**src/rtl/uart_csr_pkg.sv**
```systemverilog
// Shared constants and types for the UART APB control/status slave.
// Register offsets, CTRL bit positions, FSM state encoding and byte-lane merge helper.
package uart_csr_pkg;

  localparam logic [7:0] OFF_DATA     = 8'h00;
  localparam logic [7:0] OFF_BAUD     = 8'h04;
  localparam logic [7:0] OFF_CTRL     = 8'h08;
  localparam logic [7:0] OFF_INT_EN   = 8'h0C;
  localparam logic [7:0] OFF_INT_STAT = 8'h10;
  localparam logic [7:0] OFF_THR      = 8'h14;
  localparam logic [7:0] OFF_STATUS   = 8'h18;

  localparam int CTRL_EN       = 0;
  localparam int CTRL_PAR_EN   = 1;
  localparam int CTRL_PAR_ODD  = 2;
  localparam int CTRL_BLOCK    = 3;

  typedef enum logic [1:0] {ST_IDLE, ST_ACCESS, ST_STALL, ST_DONE} csr_state_e;

  typedef struct packed {
    logic        wr;
    logic [7:0]  off;
    logic [31:0] wdata;
    logic [3:0]  strb;
  } csr_req_t;

  function automatic logic [31:0] strb_merge(input logic [31:0] old,
                                             input logic [31:0] wdata,
                                             input logic [3:0]  strb);
    logic [31:0] r;
    for (int b = 0; b < 4; b++)
      r[8*b +: 8] = strb[b] ? wdata[8*b +: 8] : old[8*b +: 8];
    return r;
  endfunction

endpackage

```
**src/rtl/uart_int_ctrl.sv**
```systemverilog
// Interrupt status: rising-edge capture of raw sources into sticky W1C bits,
// and a registered irq from the enabled pending bits.
module uart_int_ctrl #(
  parameter int NUM_INT = 5
) (
  input  logic               clk,
  input  logic               rst,
  input  logic [NUM_INT-1:0] int_src,
  input  logic [NUM_INT-1:0] int_en,
  input  logic [NUM_INT-1:0] clr,
  output logic [NUM_INT-1:0] stat,
  output logic               irq
);

  logic [NUM_INT-1:0] src_q;
  logic [NUM_INT-1:0] rise;

  assign rise = int_src & ~src_q;

  always_ff @(posedge clk) begin
    if (rst) begin
      src_q <= '0;
      stat  <= '0;
      irq   <= 1'b0;
    end else begin
      src_q <= int_src;
      // a new edge in the same cycle as a clear keeps the bit set
      stat  <= (stat & ~clr) | rise;
      irq   <= |(stat & int_en);
    end
  end

endmodule

```
**src/rtl/apb_uart_csr.sv**
```systemverilog
// APB3 control/status slave for the UART: register file, FIFO push/pop strobes,
// wait-state backpressure with timeout, and error responses.
module apb_uart_csr
  import uart_csr_pkg::*;
#(
  parameter int          DATA_W    = 8,
  parameter int          BAUD_W    = 16,
  parameter int          BAUD_RST  = 977,
  parameter int          THR_W     = 4,
  parameter int          NUM_INT   = 5,
  parameter logic [31:0] BASE_ADDR = 32'h0000_0100,
  parameter int          TIMEOUT   = 16,
  parameter int          PRIV_ONLY = 0
) (
  input  logic               pclk,
  input  logic               preset,
  input  logic               psel,
  input  logic               penable,
  input  logic               pwrite,
  input  logic [31:0]        paddr,
  input  logic [31:0]        pwdata,
  input  logic [3:0]         pstrb,
  input  logic [2:0]         pprot,
  output logic               pready,
  output logic               pslverr,
  output logic [31:0]        prdata,
  input  logic               tx_full,
  input  logic               rx_empty,
  input  logic [DATA_W-1:0]  rx_data,
  input  logic [THR_W-1:0]   rx_level,
  input  logic [THR_W-1:0]   tx_level,
  input  logic [NUM_INT-1:0] int_src,
  output logic               tx_push,
  output logic [DATA_W-1:0]  tx_data,
  output logic               rx_pop,
  output logic [BAUD_W-1:0]  baud_div,
  output logic               uart_en,
  output logic               parity_en,
  output logic               parity_odd,
  output logic [THR_W-1:0]   tx_thr_val,
  output logic [THR_W-1:0]   rx_thr_val,
  output logic               irq
);

  localparam int CNT_W = $clog2(TIMEOUT + 1);

  csr_state_e         state_q, state_d;
  logic [CNT_W-1:0]   cnt_q, cnt_d;
  logic               err_q, err_d;
  csr_req_t           req;
  logic               acc_err, is_data, blocked;
  logic               done_ok, wr_ok, rd_ok;
  logic [BAUD_W-1:0]  baud_q;
  logic [3:0]         ctrl_q;
  logic [NUM_INT-1:0] int_en_q, int_stat, w1c;
  logic [2*THR_W-1:0] thr_q;
  logic [DATA_W-1:0]  tx_data_q;
  logic [31:0]        m_baud, m_ctrl, m_en, m_thr, m_clr, rd_val;
  logic               unused_prot;

  assign unused_prot = &{1'b0, pprot[2:1]};

  assign req = '{wr: pwrite, off: paddr[7:0], wdata: pwdata, strb: pstrb};

  assign is_data = (req.off == OFF_DATA);
  assign blocked = is_data && (req.wr ? tx_full : rx_empty);
  assign acc_err = (paddr[1:0] != 2'b00)
                || (paddr[31:8] != BASE_ADDR[31:8])
                || (req.off > OFF_STATUS)
                || (req.wr && req.off == OFF_STATUS)
                || (req.wr && req.strb == 4'h0)
                || ((PRIV_ONLY != 0) && !pprot[0]);

  always_ff @(posedge pclk) begin
    if (preset) begin
      state_q <= ST_IDLE;
      cnt_q   <= '0;
      err_q   <= 1'b0;
    end else begin
      state_q <= state_d;
      cnt_q   <= cnt_d;
      err_q   <= err_d;
    end
  end

  always_comb begin
    state_d = state_q;
    cnt_d   = cnt_q;
    err_d   = err_q;
    unique case (state_q)
      ST_IDLE: begin
        cnt_d = '0;
        err_d = 1'b0;
        if (psel && !penable) state_d = ST_ACCESS;
      end
      ST_ACCESS: begin
        if (!(psel && penable)) state_d = ST_IDLE;
        else if (acc_err) begin
          state_d = ST_DONE;
          err_d   = 1'b1;
        end else if (blocked && ctrl_q[CTRL_BLOCK]) state_d = ST_STALL;
        else begin
          // non-blocking mode turns a full/empty FIFO into an error
          state_d = ST_DONE;
          err_d   = blocked;
        end
      end
      ST_STALL: begin
        if (!psel) state_d = ST_IDLE;
        else if (!blocked) begin
          state_d = ST_DONE;
          err_d   = 1'b0;
        end else if (cnt_q == CNT_W'(TIMEOUT - 1)) begin
          state_d = ST_DONE;
          err_d   = 1'b1;
        end else cnt_d = cnt_q + 1'b1;
      end
      ST_DONE: state_d = ST_IDLE;
      default: state_d = ST_IDLE;
    endcase
  end

  // side effects only when the master still holds psel in the completing cycle
  assign done_ok = (state_q == ST_DONE) && !err_q && psel;
  assign wr_ok   = done_ok && req.wr;
  assign rd_ok   = done_ok && !req.wr;

  assign pready  = (state_q == ST_DONE);
  assign pslverr = (state_q == ST_DONE) && err_q;
  assign tx_push = wr_ok && is_data;
  assign rx_pop  = rd_ok && is_data;

  always_comb begin
    m_baud = strb_merge(32'(baud_q), req.wdata, req.strb);
    m_ctrl = strb_merge(32'(ctrl_q), req.wdata, req.strb);
    m_en   = strb_merge(32'(int_en_q), req.wdata, req.strb);
    m_thr  = strb_merge(32'(thr_q), req.wdata, req.strb);
    m_clr  = strb_merge(32'h0, req.wdata, req.strb);
  end

  assign w1c = (wr_ok && req.off == OFF_INT_STAT) ? m_clr[NUM_INT-1:0] : '0;

  always_ff @(posedge pclk) begin
    if (preset) begin
      baud_q    <= BAUD_W'(BAUD_RST);
      ctrl_q    <= '0;
      int_en_q  <= '0;
      thr_q     <= '0;
      tx_data_q <= '0;
    end else begin
      if (state_q == ST_ACCESS && psel && req.wr && is_data)
        tx_data_q <= req.wdata[DATA_W-1:0];
      if (wr_ok) begin
        case (req.off)
          OFF_BAUD:   baud_q   <= m_baud[BAUD_W-1:0];
          OFF_CTRL:   ctrl_q   <= m_ctrl[3:0];
          OFF_INT_EN: int_en_q <= m_en[NUM_INT-1:0];
          OFF_THR:    thr_q    <= m_thr[2*THR_W-1:0];
          default: ;
        endcase
      end
    end
  end

  always_comb begin
    rd_val = '0;
    case (req.off)
      OFF_DATA:     rd_val[DATA_W-1:0]    = rx_data;
      OFF_BAUD:     rd_val[BAUD_W-1:0]    = baud_q;
      OFF_CTRL:     rd_val[3:0]           = ctrl_q;
      OFF_INT_EN:   rd_val[NUM_INT-1:0]   = int_en_q;
      OFF_INT_STAT: rd_val[NUM_INT-1:0]   = int_stat;
      OFF_THR:      rd_val[2*THR_W-1:0]   = thr_q;
      OFF_STATUS:   rd_val[2*THR_W+1:0]   = {tx_level, rx_level, tx_full, rx_empty};
      default: ;
    endcase
  end

  assign prdata = rd_ok ? rd_val : '0;

  uart_int_ctrl #(.NUM_INT(NUM_INT)) u_int (
    .clk     (pclk),
    .rst     (preset),
    .int_src (int_src),
    .int_en  (int_en_q),
    .clr     (w1c),
    .stat    (int_stat),
    .irq     (irq)
  );

  assign baud_div   = baud_q;
  assign uart_en    = ctrl_q[CTRL_EN];
  assign parity_en  = ctrl_q[CTRL_PAR_EN];
  assign parity_odd = ctrl_q[CTRL_PAR_ODD];
  assign tx_thr_val = thr_q[THR_W-1:0];
  assign rx_thr_val = thr_q[2*THR_W-1:THR_W];
  assign tx_data    = tx_data_q;

endmodule

```
**config.mk**
```make
export PLATFORM = asap7
export DESIGN_NAME = apb_uart_csr
export DESIGN_NICKNAME = d
export VERILOG_FILES = /design/src/rtl/uart_csr_pkg.sv /design/src/rtl/uart_int_ctrl.sv /design/src/rtl/apb_uart_csr.sv
export SDC_FILE = /design/constraint.sdc
export NUM_CORES = 1
export LEC_CHECK = 0
export ABC_AREA = 1
export BUFFER_PORTS_ARGS = -buffer_cell BUFx3_ASAP7_75t_R
export CAP_MARGIN = 40
export CORE_AREA = 2 2 15.2 15.4
export CORNER = BC
export CTS_CLUSTER_SIZE = 16
export DETAILED_ROUTE_END_ITERATION = 8
export DIE_AREA = 0 0 17.2 17.4
export PLACE_DENSITY = 0.53
export SYNTH_ARGS = -nofsm -noshare
export SYNTH_HDL_FRONTEND = slang
export SYNTH_SLANG_ARGS = --single-unit
```
**constraint.sdc**
```tcl
# times in ps, capacitances in fF
create_clock -name pclk -period 370 [get_ports pclk]
set_clock_uncertainty 15 [all_clocks]
set_input_delay 18.5 -clock pclk [delete_from_list [all_inputs] [get_ports pclk]]
set_output_delay 18.5 -clock pclk [all_outputs]
set_load 1 [all_outputs]
```
### Yosys cells after proc, flatten, opt, wreduce, memory -nomap -nowiden

Cells that the tools add are included.

* flip-flop bits (word level): 60
* bits in latches: 0
* bits in writable memories: 0
* bits in read-only memories: 0
* input bits: 99
* output and inout bits: 72
* word-level logic and storage cells: 106
* memories: 0

* add/sub/neg operators: 1
* $mul: 0
* divide/modulo/power cells: 0
* magnitude comparators: 1
* equal/unequal tests: 19
* shift operators: 0
* muxes and demuxes: 28
* bitwise logic cells: 6
* reduce and logical (&&, ||, !) cells: 39

Operators with widths (count)
* 4-bit one-hot mux with 7 select lines: 1
* 5-bit two-way mux: 5
* 8-bit by 5-bit == test with 1-bit output (second input constant): 3
* 24-bit by 1-bit != test with 1-bit output (second input constant): 1
* 1-bit logical AND: 17
* 8-bit by 4-bit == test with 1-bit output (second input constant): 2
* 16-bit two-way mux: 1
* 5-bit AND: 3
* 3-bit AND reduction: 5
* 3-bit one-hot mux with 4 select lines: 1
* 2-bit two-way mux: 5
* 2-bit != test (second input constant): 5
* 5-bit NOT: 2
* 5-bit one-hot mux with 2 select lines: 1
* 1-bit two-way mux: 9
* 8-bit by 3-bit == test with 1-bit output (second input constant): 1
* 8-bit by 5-bit > comparator with 1-bit output (second input constant): 1
* 8-bit zero test: 1
* 2-bit one-hot mux with 4 select lines: 1
* 6-bit two-way mux: 1
* 3-bit != test (second input constant): 2
* 1-bit one-hot mux with 6 select lines: 1
* 5-bit by 1-bit adder with 5-bit output (second input constant): 1
* 5-bit by 4-bit == test with 1-bit output (second input constant): 1
* 16 further kinds: 23

### Logic depth before layout (Yosys ltp)

Gate-level depths: netlist of the first run.

* word-level depth: 9
* depth in mapped cells: 10
* mapped depth without buffers: 10

### Modules after synthesis

From an unflattened synthesis of the first run, not the netlist that was laid out.

* cells, all modules: 449
* area total of the unflattened synthesis: 52.298 um^2

Modules (own cells, without submodules)
* apb_uart_csr: instances 1, cells each 409, area each 46.073 um^2, sequential area each 14.288 um^2
* uart_int_ctrl: instances 1, cells each 40, area each 6.226 um^2, sequential area each 3.208 um^2

### Worst setup path before layout of the first run

Ideal clock, no wire load.

* path kind: register to register
* start: register state_q[0]
* end: register tx_data_q[6] (netlist: tx_data[6])
* setup time: 10.1 ps
* arrival time: 175.1 ps
* required time: 344.9 ps
* path slack: 169.9 ps
* cell stages (with the launch flop): 8
* buffers on the path: 2
* period minus slack after synthesis: 200.1 ps
* cells stage by stage: DFFHQNx1 -> INVx1 -> AND3x1 -> AND3x1 -> BUFx3 -> BUFx3 -> NAND2x1 -> OA211x2

* cells in the longest elaborated chain, start to end: 4

Ends and longest elaborated chain
* start: declaration: RTL line apb_uart_csr.sv:47 `csr_state_e state_q, state_d;`
* start signal: assignment: RTL line apb_uart_csr.sv:80 `state_q <= state_d;`
* 2-bit by 1-bit == test with 1-bit output: RTL line apb_uart_csr.sv:151 `if (state_q == ST_ACCESS && psel && req.wr && is_data)`
* 1-bit logical AND (3 in a row): RTL line apb_uart_csr.sv:151
* end signal: assignment: RTL line apb_uart_csr.sv:152 `tx_data_q <= req.wdata[DATA_W-1:0];`
* end: declaration: RTL line apb_uart_csr.sv:57 `logic [DATA_W-1:0] tx_data_q;`

Every way passes these cells.
A chain may end at the register's enable or synchronous reset.

### Final worst setup path of the first run

* start: register state_q[1]
* end: output prdata[1]

* cells in the longest elaborated chain, start to end: 5

Ends and longest elaborated chain
* 2-bit == test: RTL line apb_uart_csr.sv:124 `assign done_ok = (state_q == ST_DONE) && !err_q && psel;`
* 1-bit logical AND (2 in a row): RTL line apb_uart_csr.sv:124
* 1-bit logical AND: RTL line apb_uart_csr.sv:126 `assign rd_ok = done_ok && !req.wr;`
* 16-bit two-way mux: RTL line apb_uart_csr.sv:179 `assign prdata = rd_ok ? rd_val : '0;`
* end: declaration: RTL line apb_uart_csr.sv:26 `output logic [31:0] prdata,`

Every way passes these cells.

==> results, run 1 <==
- The clock sink count is 60.
- The synthesized-area fraction occupied by ao, oa, aoi and oai cells was 0.295.
- The kind of start point of the critical path is a flip-flop.
- The first TritonRoute pass finished after 4 iterations.
- The initial core utilization is 0.293.
- The buffer depth of the longest clock path is 2.
- The routed design has around 1600 um of wire.
- Synthesis produced a netlist whose cell count is around 430.
- The flow ran to the end, and the final reports show no timing, DRC or antenna violations.
- The core area is roughly 170 um^2.
- The post-layout minimum cycle time is approximately 260 ps.
- The detailed-route wire length per cell is approximately 2.1 um.
- The final-report max-slew violation count was 0.
- The hold violation count in the final report is 0.
- The largest net degree at the start of global routing is 25.
- Timing would allow up to ~3900 MHz.
- In the synthesized netlist the dominant register cell turns out to be DFFHQNx1_ASAP7_75t_R.
- The count of nets left with antenna violations once routing finished came out at 0.
- The master cell of the clock root buffer is BUFx4_ASAP7_75t_R.
- Of the total synthesized cell area, the portion taken by AND, OR, NAND and NOR gates is 0.246.
- STA classifies the critical path endpoint as an output port.
- The HPWL reported at the end of detailed placement is ~1300 um.
- The ratio of routed vias to standard cells is approximately 6.0.
- The path class of the tightest hold or removal check is in2reg.
- The main combinational cell family by area after synthesis is compound AO/OA/AOI/OAI gates.
- Clock-pin slew was measured on the worst setup and hold paths at about 16 ps.
- The number of global-route vias before repair is 4,245.
- The first global-routing pass estimated ~2400 um of wire.
- The final worst-path cycle share is 0.691.
- The overall die width is approximately 17 um.
- The worst-case IR drop observed on VDD is ~0.0019 V.
- The I/O pin total is 171.
- Across every metal layer, demand over resource in global routing totals 0.0633.
- Counting flops and latches in the post-synthesis netlist gives 60.
- The floorplan step defined a die boundary enclosing 299 um^2.
- The CTS tree is done.
- The total setup violations reported at the end of the flow is 0.
- The ratio of total power to cell area is about 7300 nW/um^2.
- In the final layout, the share of cells above drive strength 1 is 0.509.
- The post-synthesis to final-layout area growth is 39.3%.
- The cell leakage power is approximately 47 nW.
- The xor and xnor fraction of the mapped netlist area is 0.
- Averaged over all synthesized cells, the footprint is 0.120 um^2.
- Setup repair after global routing left no endpoint under its margin.
- At the worst endpoint, the required time is between 300 and 400 ps.
- The transition time of the tightest slew-check pin is between 100 and 150 ps.
- Of all nets on the critical path, the largest fanout is 15.
- The row count is between 40 and 50.
- The number of input and output port buffers inserted is ~140.
- For this run, asynchronously set or reset flops after synthesis account for 0.
- The number of cells upsized or downsized after cts is 0.
- The worst-case headroom to the max-slew limit is 0.598.
- Of the total synthesized cell area, the portion taken by full adders, half adders and majority gates is 0.
- The summed instance area of the synthesized netlist is between 50 and 60 um^2.
- The number of setup buffers added after CTS is 0.
- In this run, the number of DRC markers left after iteration 0 of detailed routing was 65.
- Of the synthesized area, sequential elements account for 0.344.
- The number of maximum-capacitance constraint violations is 0.
- The maximum level of the CTS H-tree is 3.
- The utilization after layout is 0.408.
- Counting the fill cells in the layout gives between 900 and 1,000.
- The setup TNS is 0 ps.
- The final weighted congestion in routability-driven placement is roughly 0.56.
- Data on the critical path arrives at its endpoint at ~220 ps.
- Measured along the y axis, the die boundary spans 17.4 um.
- The final net count is 729.
- The detailed router placed around 4,400 vias in this run.
- The antenna diode instance count is 0.
- The type of the worst setup path is reg2out.
- The clock latency at the later pin of the worst-skew pair is between 40 and 50 ps.
- TritonCTS created 9 clock buffers.
- In the routed design, unresolved DRC markers number 0.
- The number of warnings reported in the yosys synthesis log is 1.
- The count of cell types in the netlist is 33.
- Summed over all layers, the global routing overflow is 0.
-- cell usage after synthesis (4+ instances only) --
| cell type | instances | share of area |
|---|---|---|
| AOI21x1_ASAP7_75t_R | 14 | 0.032 |
| OA21x2_ASAP7_75t_R | 28 | 0.056 |
| NAND2x1_ASAP7_75t_R | 41 | 0.071 |
| DFFHQNx1_ASAP7_75t_R | 60 | 0.34 |
| BUFx2_ASAP7_75t_R | 25 | 0.036 |
| INVx2_ASAP7_75t_R | 5 | 0.0057 |
| AND3x1_ASAP7_75t_R | 14 | 0.024 |
| AOI221x1_ASAP7_75t_R | 5 | 0.020 |
| INVx1_ASAP7_75t_R | 75 | 0.065 |
| NOR2x1_ASAP7_75t_R | 26 | 0.045 |
| AND2x2_ASAP7_75t_R | 20 | 0.034 |
| AO22x1_ASAP7_75t_R | 11 | 0.028 |
| OA211x2_ASAP7_75t_R | 29 | 0.067 |
| NAND2x2_ASAP7_75t_R | 5 | 0.014 |
| AO21x1_ASAP7_75t_R | 22 | 0.038 |
| AO32x1_ASAP7_75t_R | 6 | 0.014 |
| OAI21x1_ASAP7_75t_R | 8 | 0.018 |
| NOR2x2_ASAP7_75t_R | 4 | 0.011 |
-- flip-flops by register name, indices dropped and copies added (netlist names) --
register     flops
tx_data          8
baud_div        16
u_int.irq        1
ctrl_q           4
int_en_q         5
thr_q            8
u_int.stat       5
err_q            1
u_int.src_q      5
cnt_q            5
state_q          2
-- metrics by stage --
| step | setup slack, ps | instance area (um^2) | hold slack (ps) | cells | total power [mW] |
|---|---|---|---|---|---|
| after CTS | 111 | 70.6 | 0.262 | 731 | 0.518 |
| after detailed placement | 125 | 64.0 | 17.8 | 645 | 0.330 |
| after floorplan | 170 | 51.5 | 6.31 | 440 | 0.299 |
| after global routing | 103 | 70.8 | 0.369 | 733 | 0.531 |
| after global placement | 126 | 64.0 | 17.6 | 645 | 0.330 |
| final | 114 | 70.8 | 3.08 | 733 | 0.515 |
-- worst max-delay path, cell delays in order, from the launching register on --
cell and delay (ps):
DFFHQNx1_ASAP7_75t_R 52, NOR2x2_ASAP7_75t_R 14, AND3x4_ASAP7_75t_R 23, AND2x2_ASAP7_75t_R 33, INVx1_ASAP7_75t_R 24, AOI21x1_ASAP7_75t_R 14
BUFx3_ASAP7_75t_R 15
-- cell type report --
cell class | count | area [um^2] | area share
multi-input combinational | 255 | 27.5 | 0.388
sequential | 60 | 17.5 | 0.247
timing repair buffer | 208 | 17.1 | 0.242
inverter | 80 | 3.57 | 0.0505
tap | 98 | 2.86 | 0.0404
clock buffer | 13 | 1.30 | 0.0183
tie | 16 | 0.700 | 0.00989
clock inverter | 3 | 0.248 | 0.00350
-- cells in the final DEF, fill, tap and decap left out, types with 3 or more instances in the layout --
cell type               n
INVx1_ASAP7_75t_R      75
OA211x2_ASAP7_75t_R    29
TIELOx1_ASAP7_75t_R    16
AND3x1_ASAP7_75t_R     14
NAND2x2_ASAP7_75t_R     5
AO32x1_ASAP7_75t_R      6
AO22x1_ASAP7_75t_R     11
BUFx3_ASAP7_75t_R     136
OA21x2_ASAP7_75t_R     28
AOI221x1_ASAP7_75t_R    5
NOR2x1_ASAP7_75t_R     26
DFFHQNx1_ASAP7_75t_R   60
INVx2_ASAP7_75t_R       5
NAND2x1_ASAP7_75t_R    41
BUFx4_ASAP7_75t_R       9
AND2x2_ASAP7_75t_R     20
AOI22x1_ASAP7_75t_R     3
AOI21x1_ASAP7_75t_R    14
OR4x1_ASAP7_75t_R       3
OAI21x1_ASAP7_75t_R     8
BUFx2_ASAP7_75t_R      74
AO21x1_ASAP7_75t_R     22
NOR2x2_ASAP7_75t_R      4
-- path summary, 6_finish.rpt --
check / start / end / slack (ps) / cells past startpoint
worst max-delay path: state_q[1]$_SDFFE_PP0P_ / prdata[1] / 114 / 6
worst min-delay path: pwdata[4] / u_int.stat[4]$_SDFF_PP0_ / 3 / 5
worst min register to register: u_int.src_q[1]$_SDFF_PP0_ / u_int.stat[1]$_SDFF_PP0_ / 19 / 1
worst max register to register: state_q[1]$_SDFFE_PP0P_ / baud_div[1]$_SDFFE_PP0P_ / 151 / 7
-- metal layers --
metal / GRT usage / part of all wire / vias up / wire length (um)
M1: - / - / 1791 / -
M7: 0 / 0 / - / 0
M3: 0.118 / 0.44 / 272 / 698
M4: 0.0286 / 0.099 / 85 / 156
M6: 0 / 0 / 0 / 0
M2: 0.136 / 0.40 / 2279 / 627
M5: 0.0278 / 0.057 / 0 / 89
-- logic make-up (layout without fill, tap and decap cells) --
logic type | count (synthesis) | count (layout)
AO/OA/AOI/OAI | 130 | 130
AND/OR/NAND/NOR | 125 | 125
buffers and inverters | 109 | 304
flip-flops | 60 | 60
other | 1 | 16
-- report_power, final --
part	total [mW]	switching (mW)	internal, mW
clock network	0.180	0.0971	0.0826
logic	0.0855	0.0391	0.0463
registers	0.250	0.00200	0.248
-- timing repair --
item	in CTS	in global routing
endpoints found under the hold margin	56	2
setup endpoints to repair	0	0
hold buffers	70	2
(Power assumes the default switching activity.)
==> inputs of run 2 (changes only) <==
--- a/config.mk
+++ b/config.mk
@@ -13,7 +13,7 @@
 export CTS_CLUSTER_SIZE = 16
 export DETAILED_ROUTE_END_ITERATION = 8
 export DIE_AREA = 0 0 17.2 17.4
-export PLACE_DENSITY = 0.53
+export PLACE_DENSITY = 0.55
 export SYNTH_ARGS = -nofsm -noshare
 export SYNTH_HDL_FRONTEND = slang
 export SYNTH_SLANG_ARGS = --single-unit
==> constraint.sdc (replaced) <==
# times in ps, capacitances in fF
create_clock -name pclk -period 230 [get_ports pclk]
set_clock_uncertainty 15 [all_clocks]
set_input_delay 11.5 -clock pclk [delete_from_list [all_inputs] [get_ports pclk]]
set_output_delay 11.5 -clock pclk [all_outputs]
set_load 1 [all_outputs]
==> run 2 against run 1 <==
Non-clock buffer count rose by 22. Routed wire length is 0.64% lower. Worst hold slack lost 0.94 ps. Final cell count rose by 2.9%. Flip-flop and latch count did not move. Design area increased by 3.1%. Via count grew 0.97%. Setup slack got worse by 100 ps. Sequential power is 61% higher. Global-route usage barely moved. Critical path type unchanged. Largest cell class unchanged.
==> results, run 2 (synthesis results as in run 1) <==
- The overall die width was 17.2 um (unchanged).
- The kind of cell with the highest combined delay along the critical path is simple AND/OR/NAND/NOR gates.
- The maximum vdd drop is 0.00282 V (+52%).
- The overall via count from detail_route is 4,470 (+0.97%).
- The core area is 174 um^2 (unchanged).
- The detailed-route wire length per cell came to 2.07 um (-3.4%).
- The worst-case headroom to the max-slew limit was 0.797 (+0.199).
- Setup repair after global routing left no endpoint under its margin.
- The chip height is 17.4 um (unchanged).
- The total die area is 299 um^2 (unchanged).
- The min-delay analysis places its worst path in the category in2reg.
- The maximum achievable frequency is roughly 4600 MHz.
- The final worst-path cycle share is 0.951.
- The final net count is 751 (+3.0%).
- The signal on the critical path passes through NOR2x2 -> AND3x4 -> AND2x4 -> INVx2 -> AOI21x1 -> BUFx3.
- The I/O pin total was 171 (unchanged).
- The library cells used most frequently in the layout, excluding fill and tap cells, are 142 x BUFx3_ASAP7_75t_R, 86 x BUFx2_ASAP7_75t_R, 74 x INVx1_ASAP7_75t_R, 58 x DFFHQNx1_ASAP7_75t_R, 41 x NAND2x1_ASAP7_75t_R.
- The final-report max-slew violation count came to 0 (unchanged).
- The post-layout minimum cycle time is 219 ps.
- The number of optimization iterations in the first detailed-route pass was 4 (unchanged).
- The run finished with clean final reports.
- The wire length of the first global-routing pass is 2380 um (+0.29%).
- The total track usage is 0.0633 (about the same).
- The largest net degree at the start of global routing was 37 (+48%).
- The cell leakage power is 49.1 nW (+4.9%).
- The clock latency at the later pin of the worst-skew pair is 47 ps (about the same).
- The utilization after layout is 0.420 (+0.0126).
- The buffers plus inverters on the worst setup path is 2 (unchanged).
- The setup TNS is 0 ps (unchanged).
- The slowest stage of the critical path belongs to the cell DFFHQNx2_ASAP7_75t_R.
- The transition time of the tightest slew-check pin is 64.9 ps (-63.6 ps).
- The final non-filler cell area is 73.0 um^2 (+3.1%).
- The sum of routed wire length over all layers is 1560 um (-0.64%).
- The initial core utilization is 0.293 (unchanged).
- The number of cell instances on the worst register-to-register path is 7 (unchanged).
- The hold violation count in the final report is 0 (unchanged).
- The post-synthesis to final-layout area growth is 43.6%.
- The required time at the endpoint of the critical path is 204 ps (-133 ps).
- The number of input and output port buffers inserted came to 135 (unchanged).
- The number of cells on the critical path came to 6 (unchanged).
- The ratio of routed vias to standard cells is 5.93 (-1.8%).
- The detailed-routed wire length on M3 is 702 um (+0.57%).
- The row count was 49 (unchanged).
- The final global-route overflow total is 0 (unchanged).
- The maximum level of the CTS H-tree is 3 (unchanged).
- The worst setup path is launched from a flip-flop.
- The HPWL reported at the end of detailed placement is 1260 um (+0.45%).
- The antenna diode instance count is 0 (unchanged).
- The data arrival time of the critical path is 192 ps (-30 ps).
- The final weighted congestion in routability-driven placement is 0.566 (+1.9%).
- The total setup violations reported at the end of the flow is 0 (unchanged).
- The most frequent standard cell in the layout excluding fill and tap cells is BUFx3_ASAP7_75t_R.
- The DRC violations left is 0 (unchanged).
- The number of nets still failing antenna checks after routing is 0 (unchanged).
- The number of DRC markers after the initial detailed-route iteration is 87 (+34%).
- The largest fanout on the critical path came to 15 (unchanged).
- The kind of capture point of the worst setup path is an output port.
- The cell sitting at the root of the clock tree is a BUFx4_ASAP7_75t_R.
- The wire length on M4 is 141 um (-9.6%).
- TritonCTS built the clock tree.
- The number of global-route vias before repair is 4,349 (+2.4%).
- The routed length on M2 was 614 um (-2.1%).
- The number of maximum-capacitance constraint violations is 0 (unchanged).
- The clock sink count is 60 (unchanged).
- The number of buffers created by CTS was 9 (unchanged).
- The type of the worst setup path is reg2out.
- The number of flip-flops in the largest register came to 16 (unchanged).
- The ratio of total power to cell area was 12,000 nW/um^2 (+65%).
- The largest stage delay on the critical path is 47 ps (-5 ps).
- The clock transition at the registers of the reported paths came to 16 ps (about the same).
- The post-detailed-placement cell area was 64.6 um^2 (+1.0%).
- The depth of the worst hold-timing path is 6 (+1).
- The fraction of layout cells with a size suffix above 1 was 0.529 (+0.0203).
- The hold slack is 2.14 ps (-0.945 ps).
- The buffer depth of the longest clock path came to 2 (unchanged).
[run 2: cell count changes in the layout (fill, tap and decap cells not counted)]
cell,previous run,this run
BUFx2_ASAP7_75t_R,74,86
INVx3_ASAP7_75t_R,2,1
DFFHQNx2_ASAP7_75t_R,0,2
BUFx12_ASAP7_75t_R,0,2
BUFx6f_ASAP7_75t_R,0,2
AND2x2_ASAP7_75t_R,20,19
INVx2_ASAP7_75t_R,5,6
AND2x4_ASAP7_75t_R,2,3
BUFx3_ASAP7_75t_R,136,142
DFFHQNx1_ASAP7_75t_R,60,58
INVx1_ASAP7_75t_R,75,74
[run 2: power breakdown]
group	internal (mW)	switching, mW
combinational	0.0787	0.0648
clock	0.178	0.151
sequential	0.399	0.00265
total	0.656	0.219
[run 2: final cells by class]
type                    instances  area [um^2]
clock buffers                  13         1.62
clock inverters                 2        0.175
fillers                       946          101
inverters                      80         3.59
multi-input cells             255         27.5
flip-flops and latches         60         17.5
well taps                      98         2.86
tie cells                      16        0.700
repair buffers                230         19.0
[run 2: path summary, 6_finish.rpt]
| kind | from | end | slack, ps |
|---|---|---|---|
| hold reg to reg | u_int.src_q[4]$_SDFF_PP0_ | u_int.stat[4]$_SDFF_PP0_ | 20 |
| hold / removal | psel | state_q[0]$_SDFFE_PP0P_ | 2 |
| setup / recovery | state_q[1]$_SDFFE_PP0P_ | prdata[1] | 11 |
| setup reg to reg | state_q[1]$_SDFFE_PP0P_ | baud_div[3]$_SDFFE_PP0P_ | 22 |
[run 2: through the flow]
step | std cells | setup WS [ps] | power (mW)
6_report | 754 | 11.3 | 0.874
5_1_grt | 754 | 1.49 | 0.902
4_1_cts | 754 | 1.52 | 0.881
3_5_place_dp | 651 | 20.4 | 0.532
3_3_place_gp | 651 | 23.6 | 0.531
2_1_floorplan | 440 | 29.9 | 0.481
[run 2: routing by layer]
layer	track usage	share of wire	up-vias
M7	0	0	-
M6	0	0.0013	0
M1	-	-	1833
M5	0.0314	0.065	2
M4	0.0295	0.090	91
M2	0.131	0.39	2298
M3	0.119	0.45	246
[run 2: repair_timing]
action	in CTS	in global routing
gates resized for setup	3	1
endpoints found under the hold margin	58	0
hold buffers	86	0
setup buffers	2	0
endpoints found under the setup margin	17	3
pin swaps	0	0
[run 2: worst register-to-register path: stages, from the launching register on]
cell and delay (ps):
DFFHQNx2_ASAP7_75t_R 46, NOR2x2_ASAP7_75t_R 13, AND3x4_ASAP7_75t_R 21, AND3x4_ASAP7_75t_R 22
AND2x4_ASAP7_75t_R 23, INVx1_ASAP7_75t_R 25, OA21x2_ASAP7_75t_R 22, BUFx2_ASAP7_75t_R 12
==> inputs of run 3 (changes only) <==
--- a/config.mk
+++ b/config.mk
@@ -10,10 +10,10 @@
 export CAP_MARGIN = 40
 export CORE_AREA = 2 2 15.2 15.4
 export CORNER = BC
-export CTS_CLUSTER_SIZE = 16
+export CTS_CLUSTER_SIZE = 30
 export DETAILED_ROUTE_END_ITERATION = 8
 export DIE_AREA = 0 0 17.2 17.4
-export PLACE_DENSITY = 0.55
+export PLACE_DENSITY_LB_ADDON = 0.25
 export SYNTH_ARGS = -nofsm -noshare
 export SYNTH_HDL_FRONTEND = slang
 export SYNTH_SLANG_ARGS = --single-unit
==> run 3 against run 2 <==
Register-to-register slack lost 2 ps. Maximum frequency shrank 0.59%. Largest cell class unchanged. Critical path depth is the same.
==> results, run 3 (synthesis results as in run 1) <==
- The flow ran to the end, and the final reports show no timing, DRC or antenna violations.
- The number of optimization iterations in the first detailed-route pass is 4 (unchanged).
- The largest net degree at the start of global routing is 46 (+24%).
- The filler cell count is 930 (-1.7%).
- The post-synthesis to final-layout area growth is 44.4%.
- The DRC violations left was 0 (unchanged).
- The total setup violations reported at the end of the flow is 0 (unchanged).
- The top cell types in the final layout, fill and taps aside, are 141 x BUFx3_ASAP7_75t_R, 88 x BUFx2_ASAP7_75t_R, 74 x INVx1_ASAP7_75t_R, 58 x DFFHQNx1_ASAP7_75t_R, 41 x NAND2x1_ASAP7_75t_R.
- The clock sink count is 60 (unchanged).
- The internal power of the cells came to 715 uW (+9.1%).
- The final net count is 751 (unchanged).
- The power dissipated by switching net loads is 221 uW (+1.2%).
- The utilization after layout is 0.423 (+0.00227).
- The tree is rooted in a BUFx4_ASAP7_75t_R.
- The final global-route overflow total is 0 (unchanged).
- The overall via count from detail_route is 4,601 (+2.9%).
- The cell leakage power is 49.5 nW (+0.75%).
- The clock group share of total power is 0.418 (+0.042).
- The transition time of the tightest slew-check pin was 63.5 ps (-1.44 ps).
- The final weighted congestion in routability-driven placement is 0.564 (-0.46%).
- The hold violation count in the final report was 0 (unchanged).
- The required time at the endpoint of the critical path is 204 ps (about the same).
- The detailed-routed wire length on M3 is 694 um (-1.1%).
- The routed length on M2 is 618 um (+0.65%).
- The detailed-route wire length per cell is 2.09 um (+0.89%).
- The overall die width is 17.2 um (unchanged).
- The sum of routed wire length over all layers is 1580 um (+1.0%).
- Setup repair after global routing left no endpoint under its margin.
- The proportion of power drawn by flip-flops and latches is 0.429 (-0.031).
- The initial core utilization is 0.293 (unchanged).
- The wire length of the first global-routing pass was 2410 um (+1.1%).
- Broken down by cell family, the worst path's largest delay share belongs to simple AND/OR/NAND/NOR gates.
- The maximum vdd drop came to 0.00478 V (+70%).
- Traced cell by cell, the critical path runs through NOR2x2 -> AND3x4 -> AND2x4 -> INVx2 -> AOI21x1 -> BUFx3.
- TritonCTS built the clock tree.
- The buffers plus inverters on the worst setup path is 2 (unchanged).
- The number of maximum-capacitance constraint violations is 0 (unchanged).
- The number of cell instances on the worst register-to-register path is 7 (unchanged).
- The worst register-to-register path begins at state_q[1]$_SDFFE_PP0P_.
- By startpoint and endpoint, the worst setup path is classified as reg2out.
- The chip height is 17.4 um (unchanged).
- The maximum achievable frequency is 4550 MHz (-0.59%).
- The worst-case headroom to the max-slew limit is 0.802 (+0.00450).
- The total die area is 299 um^2 (unchanged).
- The maximum level of the CTS H-tree is 3 (unchanged).
- The clock latency at the later pin of the worst-skew pair is 47 ps (about the same).
- The ratio of routed vias to standard cells is 6.09 (+2.8%).
- The row count is 49 (unchanged).
- The number of nets still failing antenna checks after routing came to 0 (unchanged).
- The number of DRC markers after the initial detailed-route iteration is 72 (-17%).
- The final worst-path cycle share is 0.957 (+0.00563).
- The class of the tightest hold or removal check is in2reg.
- The worst setup path is captured at an output port.
- The final-report max-slew violation count was 0 (unchanged).
- The number of buffers created by CTS is 9 (unchanged).
- The post-layout minimum cycle time came to 220 ps (+1.29 ps).
- The logic gate share of total power is 0.153 (-0.011).
- The clock transition at the registers of the reported paths is 16 ps (about the same).
- The number of global-route vias before repair came to 4,450 (+2.3%).
- The total track usage is 0.0640 (+0.000712).
- The data arrival time of the critical path is 194 ps (about the same).
- The I/O pin total is 171 (unchanged).
- The antenna diode instance count is 0 (unchanged).
- The fraction of layout cells with a size suffix above 1 was 0.530 (+0.000717).
- The endpoint of the worst-slack reg-to-reg timing path is baud_div[3]$_SDFFE_PP0P_.
- The slowest library cell on the worst path is DFFHQNx2_ASAP7_75t_R.
- In this run the most critical hold path is launched from pstrb[2].
- The wire length on M4 is 150 um (+6.4%).
- The number of flip-flops in the largest register is 16 (unchanged).
- The ratio of total power to cell area is 12,800 nW/um^2 (+6.5%).
- The HPWL reported at the end of detailed placement is 1250 um (-0.81%).
- The largest stage delay on the critical path was 48 ps (about the same).
- The buffer depth of the longest clock path was 2 (unchanged).
- The largest fanout on the critical path came to 15 (unchanged).
- The core area was 174 um^2 (unchanged).
- The number of input and output port buffers inserted came to 135 (unchanged).
- The library cell used most frequently in the layout, excluding fill and tap cells, is BUFx3_ASAP7_75t_R.
- The path with the worst hold slack has its endpoint at state_q[0]$_SDFFE_PP0P_.
- The setup TNS came to 0 ps (unchanged).
- The share of total power consumed by net switching was 0.236 (-0.0138).
- The depth of the worst hold-timing path is 6 (unchanged).
- The kind of start point of the critical path is a flip-flop.
- The register-to-register setup slack was 21 ps (-2 ps).
## run 3: area by class of cell
| cell class | count | area (um^2) | area share |
|---|---|---|---|
| clock buffers | 15 | 2.13 | 0.0290 |
| clock inverters | 1 | 0.0729 | 0.000994 |
| inverters | 80 | 3.59 | 0.0489 |
| multi-input cells | 255 | 27.5 | 0.375 |
| flip-flops and latches | 60 | 17.5 | 0.239 |
| well taps | 98 | 2.86 | 0.0390 |
| tie cells | 16 | 0.700 | 0.00954 |
| repair buffers | 230 | 19.0 | 0.259 |
## run 3: metrics by stage
stage	instance area (um^2)	hold WS, ps	std cells	worst slack, ps	power [mW]
after floorplan	51.5	-0.692	440	29.9	0.481
after global placement	64.5	10.6	650	22.7	0.531
after detailed placement	64.5	10.7	650	21.8	0.531
after CTS	73.4	1.50	755	0.818	0.943
after global routing	73.4	1.54	755	1.73	0.965
final	73.4	2.20	755	10.0	0.937
## run 3: worst reg2reg max path: cells and delay by family, from the launching register on
kind,cells,stage delay (ps)
and+or+nand+nor,4,80
DFF,1,47
buffers and inverters,2,37
AOI/OAI and AO/OA,1,24
## run 3: worst max path at each step
stage	startpoint	endpoint	slack, ps	depth (start not counted)
after floorplan	state_q[0]$_SDFFE_PP0P_	tx_data[6]$_SDFFE_PP0P_	30	7
after global placement	state_q[1]$_SDFFE_PP0P_	baud_div[2]$_SDFFE_PP0P_	23	6
after detailed placement	state_q[1]$_SDFFE_PP0P_	baud_div[3]$_SDFFE_PP0P_	22	6
after CTS	state_q[1]$_SDFFE_PP0P_	prdata[1]	0.8	6
after global routing	state_q[1]$_SDFFE_PP0P_	prdata[1]	2	6
final	state_q[1]$_SDFFE_PP0P_	prdata[1]	10	6
## run 3: routing by layer
metal / GRT usage / vias to the layer above
M5: 0.0325 / 2
M7: 0 / -
M1: - / 1834
M2: 0.133 / 2392
M6: 0 / 0
M3: 0.118 / 277
M4: 0.0308 / 96
## run 3: power by group through the flow
| stage | sequential [mW] | clock (mW) | combinational, mW |
|---|---|---|---|
| final | 0.402 | 0.391 | 0.144 |
| after global routing | 0.401 | 0.413 | 0.151 |
| after CTS | 0.402 | 0.397 | 0.144 |
| after detailed placement | 0.416 | 0 | 0.115 |
| after global placement | 0.416 | 0 | 0.115 |
| after floorplan | 0.416 | 0 | 0.0657 |
## run 3: repair_timing
| action | in CTS | in global routing |
|---|---|---|
| resized for setup | 3 | 1 |
| setup buffers | 2 | 0 |
| hold buffers | 87 | 0 |
| endpoints found under the setup margin | 17 | 3 |
| hold endpoints to repair | 58 | 0 |
